`src/rtl/sramx_arbiter.sv`:
```
// rtl/sramx_arbiter.sv - multi-channel SRAM-like bus arbiter with kseg0/kseg1 translation
// Round-robin issue to one pipelined SRAM port; responses return in issue order via a tag pipe.
module sramx_arbiter #(
   parameter int NCH        = 2,
   parameter int LATENCY    = 1,
   parameter int MAX_OUT    = 2,
   parameter int ADDR_TRANS = 1
) (
   input  logic              clk,
   input  logic              resetn,
   input  logic [NCH-1:0]    ch_req,
   input  logic [NCH*4-1:0]  ch_wen,
   input  logic [NCH*32-1:0] ch_addr,
   input  logic [NCH*32-1:0] ch_wdata,
   output logic [NCH-1:0]    ch_addr_ok,
   output logic [NCH-1:0]    ch_data_ok,
   output logic [31:0]       ch_rdata,
   output logic              mem_en,
   output logic [3:0]        mem_wen,
   output logic [31:0]       mem_addr,
   output logic [31:0]       mem_wdata,
   input  logic [31:0]       mem_rdata
);
   localparam int CW = (NCH > 1) ? $clog2(NCH) : 1;

   logic [CW-1:0]      rr_q, rr_d;
   logic [2:0]         cnt_q [NCH];
   logic [LATENCY-1:0] vld_q;
   logic [LATENCY-1:0] twr_q;
   logic [CW-1:0]      tch_q [LATENCY];

   logic               gnt;
   logic [CW-1:0]      gidx;
   logic [NCH-1:0]     elig;
   logic [NCH-1:0]     resp;
   int                 idx;

   function automatic logic [31:0] xlate(input logic [31:0] a);
      if (ADDR_TRANS != 0 && a[31:30] == 2'b10)
         return {3'b000, a[28:0]};
      return a;
   endfunction

   // A response retiring this cycle frees its slot, so the channel can be regranted at once.
   always_comb begin
      for (int i = 0; i < NCH; i++) begin
         resp[i] = vld_q[LATENCY-1] && (tch_q[LATENCY-1] == CW'(i));
         elig[i] = resetn && ch_req[i] &&
                   ((cnt_q[i] - {2'b00, resp[i]}) < 3'(MAX_OUT));
      end
   end

   always_comb begin
      gnt  = 1'b0;
      gidx = '0;
      idx  = 0;
      for (int k = 0; k < NCH; k++) begin
         idx = int'(rr_q) + k;
         if (idx >= NCH)
            idx = idx - NCH;
         if (!gnt && elig[idx]) begin
            gnt  = 1'b1;
            gidx = CW'(idx);
         end
      end
   end

   always_comb begin
      mem_en     = gnt;
      mem_wen    = '0;
      mem_addr   = '0;
      mem_wdata  = '0;
      ch_addr_ok = '0;
      for (int i = 0; i < NCH; i++) begin
         if (gnt && gidx == CW'(i)) begin
            ch_addr_ok[i] = 1'b1;
            mem_wen       = ch_wen[4*i +: 4];
            mem_addr      = xlate(ch_addr[32*i +: 32]);
            mem_wdata     = ch_wdata[32*i +: 32];
         end
      end
      rr_d = rr_q;
      if (gnt)
         rr_d = (gidx == CW'(NCH-1)) ? '0 : gidx + CW'(1);
   end

   always_ff @(posedge clk or negedge resetn) begin
      if (!resetn) begin
         rr_q  <= '0;
         vld_q <= '0;
         twr_q <= '0;
         for (int s = 0; s < LATENCY; s++)
            tch_q[s] <= '0;
         for (int i = 0; i < NCH; i++)
            cnt_q[i] <= '0;
      end else begin
         rr_q     <= rr_d;
         vld_q[0] <= gnt;
         tch_q[0] <= gidx;
         twr_q[0] <= |mem_wen;
         for (int s = LATENCY-1; s > 0; s--) begin
            vld_q[s] <= vld_q[s-1];
            tch_q[s] <= tch_q[s-1];
            twr_q[s] <= twr_q[s-1];
         end
         for (int i = 0; i < NCH; i++) begin
            case ({ch_addr_ok[i], resp[i]})
               2'b10:   cnt_q[i] <= cnt_q[i] + 3'd1;
               2'b01:   cnt_q[i] <= cnt_q[i] - 3'd1;
               default: cnt_q[i] <= cnt_q[i];
            endcase
         end
      end
   end

   assign ch_data_ok = resp;
   assign ch_rdata   = (vld_q[LATENCY-1] && !twr_q[LATENCY-1]) ? mem_rdata : 32'h0;

endmodule

```
`config.mk`:
```
export PLATFORM = ihp-sg13g2
export DESIGN_NAME = sramx_arbiter
export DESIGN_NICKNAME = d
export VERILOG_FILES = /design/src/rtl/sramx_arbiter.sv
export SDC_FILE = /design/constraint.sdc
export NUM_CORES = 1
export LEC_CHECK = 0
export BUFFER_PORTS_ARGS = -buffer_cell sg13g2_buf_2
export CAP_MARGIN = 20
export CORE_MARGIN = 18
export CORE_UTILIZATION = 37
export CTS_CLUSTER_DIAMETER = 80
export CTS_CLUSTER_SIZE = 5
export DETAILED_ROUTE_END_ITERATION = 10
export PLACE_DENSITY_LB_ADDON = 0.2
export SYNTH_ARGS = -nofsm -noshare
export SYNTH_HDL_FRONTEND = slang
export SYNTH_SLANG_ARGS = --single-unit
```
`constraint.sdc`:
```
create_clock -name clk -period 1.8 [get_ports clk]
set_input_delay 0.36 -clock clk [delete_from_list [all_inputs] [get_ports clk]]
set_output_delay 0.36 -clock clk [all_outputs]
set_load 0.05 [all_outputs]
```
==> results of run 1 <==
==> metrics by stage <==
stage	setup TNS, ns	util	worst slack [ns]
after detailed placement	0	0.723	0.00876
after floorplan	0	-	0.0328
final	-0.606	0.829	-0.0436
after global routing	-3.80	0.829	-0.0965
after global placement	0	0.723	0.0240
after CTS	0	0.758	0.000937
==> power by group through the flow <==
| stage | combinational (mW) | clock [mW] | sequential [mW] |
|---|---|---|---|
| 6_report | 0.799 | 0.108 | 0.363 |
| 3_3_place_gp | 0.679 | 0 | 0.363 |
| 4_1_cts | 0.706 | 0.108 | 0.361 |
| 2_1_floorplan | 0.430 | 0 | 0.359 |
| 5_1_grt | 0.839 | 0.122 | 0.366 |
| 3_5_place_dp | 0.693 | 0 | 0.363 |
==> registers in the layout, indices dropped and copies added, names as in the netlist <==
name,cells
cnt_q,6
twr_q,1
vld_q,1
rr_q,1
tch_q,1
==> worst min-delay path by stage <==
| stage | to | cells past startpoint | slack, ns | startpoint |
|---|---|---|---|---|
| 2_1_floorplan | cnt_q[2]$_DFFE_PN0P_ | 1 | 0.26 | cnt_q[2]$_DFFE_PN0P_ |
| 3_3_place_gp | cnt_q[2]$_DFFE_PN0P_ | 1 | 0.27 | cnt_q[2]$_DFFE_PN0P_ |
| 3_5_place_dp | cnt_q[2]$_DFFE_PN0P_ | 1 | 0.27 | cnt_q[2]$_DFFE_PN0P_ |
| 4_1_cts | cnt_q[2]$_DFFE_PN0P_ | 1 | 0.28 | cnt_q[2]$_DFFE_PN0P_ |
| 5_1_grt | cnt_q[5]$_DFFE_PN0P_ | 1 | 0.32 | cnt_q[5]$_DFFE_PN0P_ |
| 6_report | cnt_q[2]$_DFFE_PN0P_ | 1 | 0.29 | cnt_q[2]$_DFFE_PN0P_ |
==> placed cells by master, fill, tap and decap left out, drive strengths merged <==
cell type,count
a21o,2
a21oi,3
a221oi,1
a22oi,1
and2,36
and3,1
buf,343
dfrbpq,10
inv,74
nand2,70
nand2b,4
nand3,3
nand3b,2
nand4,2
nor2,3
nor2b,2
nor3,1
nor4,2
o21ai,72
xnor2,6
xor2,1
==> metal layers <==
| metal | vias up | global-route usage | share of wire |
|---|---|---|---|
| Metal1 | 1614 | - | - |
| Metal3 | 163 | 0.201 | 0.44 |
| Metal5 | - | 0 | 0.00088 |
| Metal2 | 1460 | 0.310 | 0.49 |
| Metal4 | 2 | 0.00178 | 0.061 |
==> logic make-up after synthesis <==
family,synth area share
buffers and inverters,0.234
AOI/OAI and AO/OA,0.237
xor gates and xnor gates,0.0330
and+or+nand+nor,0.337
DFF,0.159
==> final cells by class <==
type / instances / area share
clock buffers: 3 / 0.00666
inverters: 74 / 0.0619
multi-input cells: 212 / 0.302
flip-flops and latches: 10 / 0.0755
repair buffers: 340 / 0.554
==> timing repair <==
action,in CTS,in global routing
setup endpoints to repair,41,70
setup buffers,22,5
resized for setup,16,102
pin swaps,3,23
endpoints found under the hold margin,0,0
gates cloned,0,0
==> impl_metrics.tcl, run 1 <==
set metrics [dict create \
    status "finished, violations left" \
    violations "negative setup slack" \
    antenna_left 0 \
    netlist_top_cells_area "o21ai_1, nand2_1, dfrbpq_1" \
    p_leak_nw 158 \
    endpoint_kind "primary output" \
    pwr-share-clk 0.085 \
    synth_top_cell_by_area "o21ai_1" \
    cts-root-buf "buf_4" \
    synth_seq_cells 10 \
    synth_ff_type "dfrbpq_1" \
    dieWidth_um 127 \
    intPower_uw 750 \
    clockBufferDepth 2 \
    power.density_nw_per_um2 194 \
    first_global_vias 2975 \
    critPathTopFamily "buffers and inverters" \
    finClkSkew_ns 0.00143 \
    grt_pass1_wl_mm 21.9 \
    finish.instance_area_um2 6540 \
    whs_ns 0.290 \
    clock_latency_ns 0.17 \
    ys_warn_count 1 \
    reg2reg_depth 18 \
    num_rows 23 \
    crit_buf_inv 5 \
    core_area_um2 7890 \
    wl_metal4_mm 1.05 \
    drt_iter0_markers 283 \
    hold_viol_final 0 \
    fin_cells 639 \
    critical_path_required_ns 1.44 \
    drv_fanout 0 \
    critical_path.startpoint "vld_q$_DFF_PN0_" \
    setup_violations 39 \
    r2r_slack_ns 0.11 \
    switching_share 0.409 \
    track_usage 0.125 \
    die_area_um2 16200 \
    antenna_found_initial 0 \
    grt_max_degree 9 \
    start_util 0.391 \
    routabilityCongestion 0.641 \
    syn-num-nets 488 \
    post-dp-hpwl_mm 13.7 \
    p_seq_frac 0.286 \
    crit_path_max_incr_delay_ns 0.21 \
    vias_per_cell 5.07 \
    path_class "reg2out" \
    fmax_mhz 542 \
    synth_area_um2 3080 \
    synth.avg_cell_area_um2 9.76 \
    die_h_um 127 \
    cp-endpoint "mem_addr[2]" \
    numCtsBuffers 3 \
    synth_common_cells "inv_1, o21ai_1, nand2_1, and2_1, dfrbpq_1" \
    seq_area_frac_synth 0.159 \
    hp-class "reg2reg" \
    synth_cells 316 \
    diodes 0 \
    fin_ws_ns -0.0436 \
    routedWlPerCell_um 26.8 \
    p_comb_frac 0.629 \
    via_count 3239 \
    r2r-start "vld_q$_DFF_PN0_" \
    h-tree-depth 1 \
    path_cells "nand3b_1 > buf_1 > xnor2_1 > a221oi_1 > buf_2 > buf_8 > buf_16 > nand2_2 > o21ai_1 > buf_4" \
    drive_above_1_share 0.529 \
    p_sw_uw 520 \
    multi_input_area_um2 1980 \
    drc 0 \
    tapCellCount 0 \
    path_clk_slew_ns 0.04 \
    port_buffers 276 \
    fin_crit_ns 1.84 \
    tightest_slew_ns 0.313 \
    grt_remaining_overflow 0 \
    placed_cell_area_um2 5700 \
    layout.nets 813 \
    clock_sinks 10 \
    hold_buffers 0 \
    ios 277 \
    cap_viol_max_count 0 \
    relSlewSlack 0.875 \
    finalPower_mw 1.27 \
    vdd_drop_max_mv 1.80 \
    wl_metal3_mm 7.59 \
    r2r_end "cnt_q[1]$_DFFE_PN0P_" \
    yosysMostFrequentCell "inv_1" \
    dr.pass1.iters 4 \
    regArea_um2 494 \
    syn2layout_area_growth_pct 112 \
    drt_wl_total_mm 17.1 \
    arrival_ns 1.48 \
    cts_tree "built" \
    nFillCells 330 \
    cp_max_fo 7 \
    drv_slew 0 \
    rsz0062_at_grt "true" \
    timing.final.crit_share 1.02 \
    netlist.area_leader.share 0.212 \
    dpl.cell_count 614 \
    wl_metal2_mm 8.45 \
    startpoint_type "flop" \
    cp_num_cells 10 \
    synth_cell_types 28 \
    slowest_stage "dfrbpq_2" \
]
(Power assumes the default switching activity.)
==> inputs of run 2 (changes only) <==
- CTS_CLUSTER_SIZE: 5 -> not set
- TNS_END_PERCENT: not set -> 10
==> impl_metrics.tcl, run 2 (same netlist as run 1, synthesis figures left out) <==
set metrics [dict create \
    cts_tree "built" \
    clockBufferDepth 2 \
    endpoint_kind "primary output" \
    rsz0062_at_grt "true" \
    drc 0 \
    syn2layout_area_growth_pct 105 \
    p_leak_nw 165 \
    drv_slew 0 \
    via_count 3146 \
    ios 277 \
    die_h_um 127 \
    crit_path_max_incr_delay_ns 0.21 \
    fin_crit_ns 1.85 \
    port_buffers 276 \
    path_cells "nand3b_1 > buf_1 > xnor2_1 > a221oi_1 > buf_2 > buf_8 > buf_8 > nand2_1 > o21ai_1 > buf_4" \
    r2r-start "vld_q$_DFF_PN0_" \
    core_area_um2 7890 \
    violations "negative setup slack" \
    r2r_slack_ns 0.12 \
    status "finished, violations left" \
    hp-class "reg2reg" \
    path_clk_slew_ns 0.04 \
    regMostFlops "cnt_q" \
    cpMostUsedCell "buf_8" \
    dr.pass1.iters 4 \
    slowest_stage "dfrbpq_2" \
    start_util 0.391 \
    clock_latency_ns 0.17 \
    tightest_slew_ns 0.324 \
    grt_max_degree 9 \
    routabilityCongestion 0.641 \
    post-dp-hpwl_mm 13.7 \
    fin_ws_ns -0.0464 \
    final_common_cell "buf_2" \
    finClkSkew_ns 0.00255 \
    drive_above_1_share 0.514 \
    arrival_ns 1.49 \
    reg2reg_depth 18 \
    fmax_mhz 542 \
    antenna_found_initial 0 \
    min_from "cnt_q[2]$_DFFE_PN0P_" \
    whs_ns 0.279 \
    cts-root-buf "buf_4" \
    cap_viol_max_count 0 \
    hold_depth 1 \
    critPathTopFamily "buffers and inverters" \
    h-tree-depth 1 \
    finalPower_mw 1.24 \
    die_area_um2 16200 \
    fin_cells 636 \
    vdd_drop_max_mv 1.71 \
    hold_viol_final 0 \
    first_global_vias 2959 \
    setup_violations 45 \
    largest_reg_flops 6 \
    clock_sinks 10 \
    path_class "reg2out" \
    r2r_end "cnt_q[1]$_DFFE_PN0P_" \
    drt_iter0_markers 192 \
    timing.final.crit_share 1.03 \
    final_cell_mix "buf_2, inv_1, o21ai_1" \
    num_rows 23 \
    power.density_nw_per_um2 197 \
    relSlewSlack 0.871 \
    dieWidth_um 127 \
    routedWlPerCell_um 25.9 \
    drt_wl_total_mm 16.5 \
    antenna_left 0 \
    grt_pass1_wl_mm 21.6 \
    nFillCells 348 \
    crit_buf_inv 5 \
    layout.nets 810 \
    drv_fanout 0 \
    startpoint_type "flop" \
    cp_max_fo 7 \
    grt_remaining_overflow 0 \
    tapCellCount 0 \
    numCtsBuffers 3 \
    hold_buffers 0 \
    vias_per_cell 4.95 \
    min_to "cnt_q[2]$_DFFE_PN0P_" \
    track_usage 0.123 \
    critical_path_required_ns 1.44 \
    dpl.cell_count 614 \
    diodes 0 \
]
-- run 2: cell count changes in the layout (fill, tap and decap cells not counted), sizes merged --
cell | before | now
buf | 343 | 340
-- run 2: layout make-up --
cell class,count,area (um^2),share of cell area
timing repair buffer,337,3450,0.544
multi-input combinational,212,1940,0.307
sequential,10,494,0.0779
inverter,74,408,0.0645
clock buffer,3,43.5,0.00687
-- run 2: metrics by stage --
stage / cell area, um^2 / utilization / setup slack, ns / setup TNS [ns]
after floorplan: 3080 / - / 0.0328 / 0
after global placement: 5700 / 0.723 / 0.0240 / 0
after detailed placement: 5700 / 0.723 / 0.00876 / 0
after CTS: 5990 / 0.760 / 0.000449 / 0
after global routing: 6330 / 0.803 / -0.107 / -4.83
final: 6330 / 0.803 / -0.0464 / -0.778
-- run 2: where the power goes --
group          internal [mW]  switching [mW]
Clock                 0.0611          0.0472
Sequential             0.341          0.0223
Combinational          0.335           0.439
-- run 2: worst reg2reg max path, stage by stage, from the launching register on --
cell      delay [ns]
dfrbpq_2        0.21
nand3b_1        0.10
buf_1           0.09
buf_1           0.07
buf_1           0.07
buf_1           0.07
buf_1           0.07
buf_1           0.07
buf_1           0.06
buf_1           0.07
buf_1           0.07
buf_1           0.07
buf_1           0.08
buf_1           0.08
buf_1           0.06
buf_1           0.07
buf_1           0.09
and2_1          0.08
a22oi_1         0.06
-- run 2: repair_timing --
action | 4_1_cts | 5_1_grt
cloned | 0 | 0
gates resized for setup | 19 | 65
pin swaps | 3 | 13
setup endpoints to repair | 41 | 71
endpoints found under the hold margin | 0 | 0
setup buffers | 19 | 4
-- run 2: worst max-delay path by stage --
| stage | end | start | slack (ns) | cells past startpoint |
|---|---|---|---|---|
| 2_1_floorplan | mem_addr[31] | tch_q$_DFF_PN0_ | 0.03 | 8 |
| 3_3_place_gp | mem_wdata[8] | resetn | 0.02 | 10 |
| 3_5_place_dp | mem_wen[0] | resetn | 0.009 | 10 |
| 4_1_cts | mem_wdata[23] | cnt_q[0]$_DFFE_PN0P_ | 0.0004 | 9 |
| 5_1_grt | mem_addr[1] | vld_q$_DFF_PN0_ | -0.11 | 10 |
| 6_report | mem_addr[1] | vld_q$_DFF_PN0_ | -0.05 | 10 |
-- run 2: routing by layer --
metal   vias up  share of wire  GRT usage  wire [um]
Metal1     1608              -          -          -
Metal2     1417           0.51      0.305       8400
Metal3      121           0.45      0.201       7440
Metal4        0          0.040          0        656
Metal5        -              0          0          0
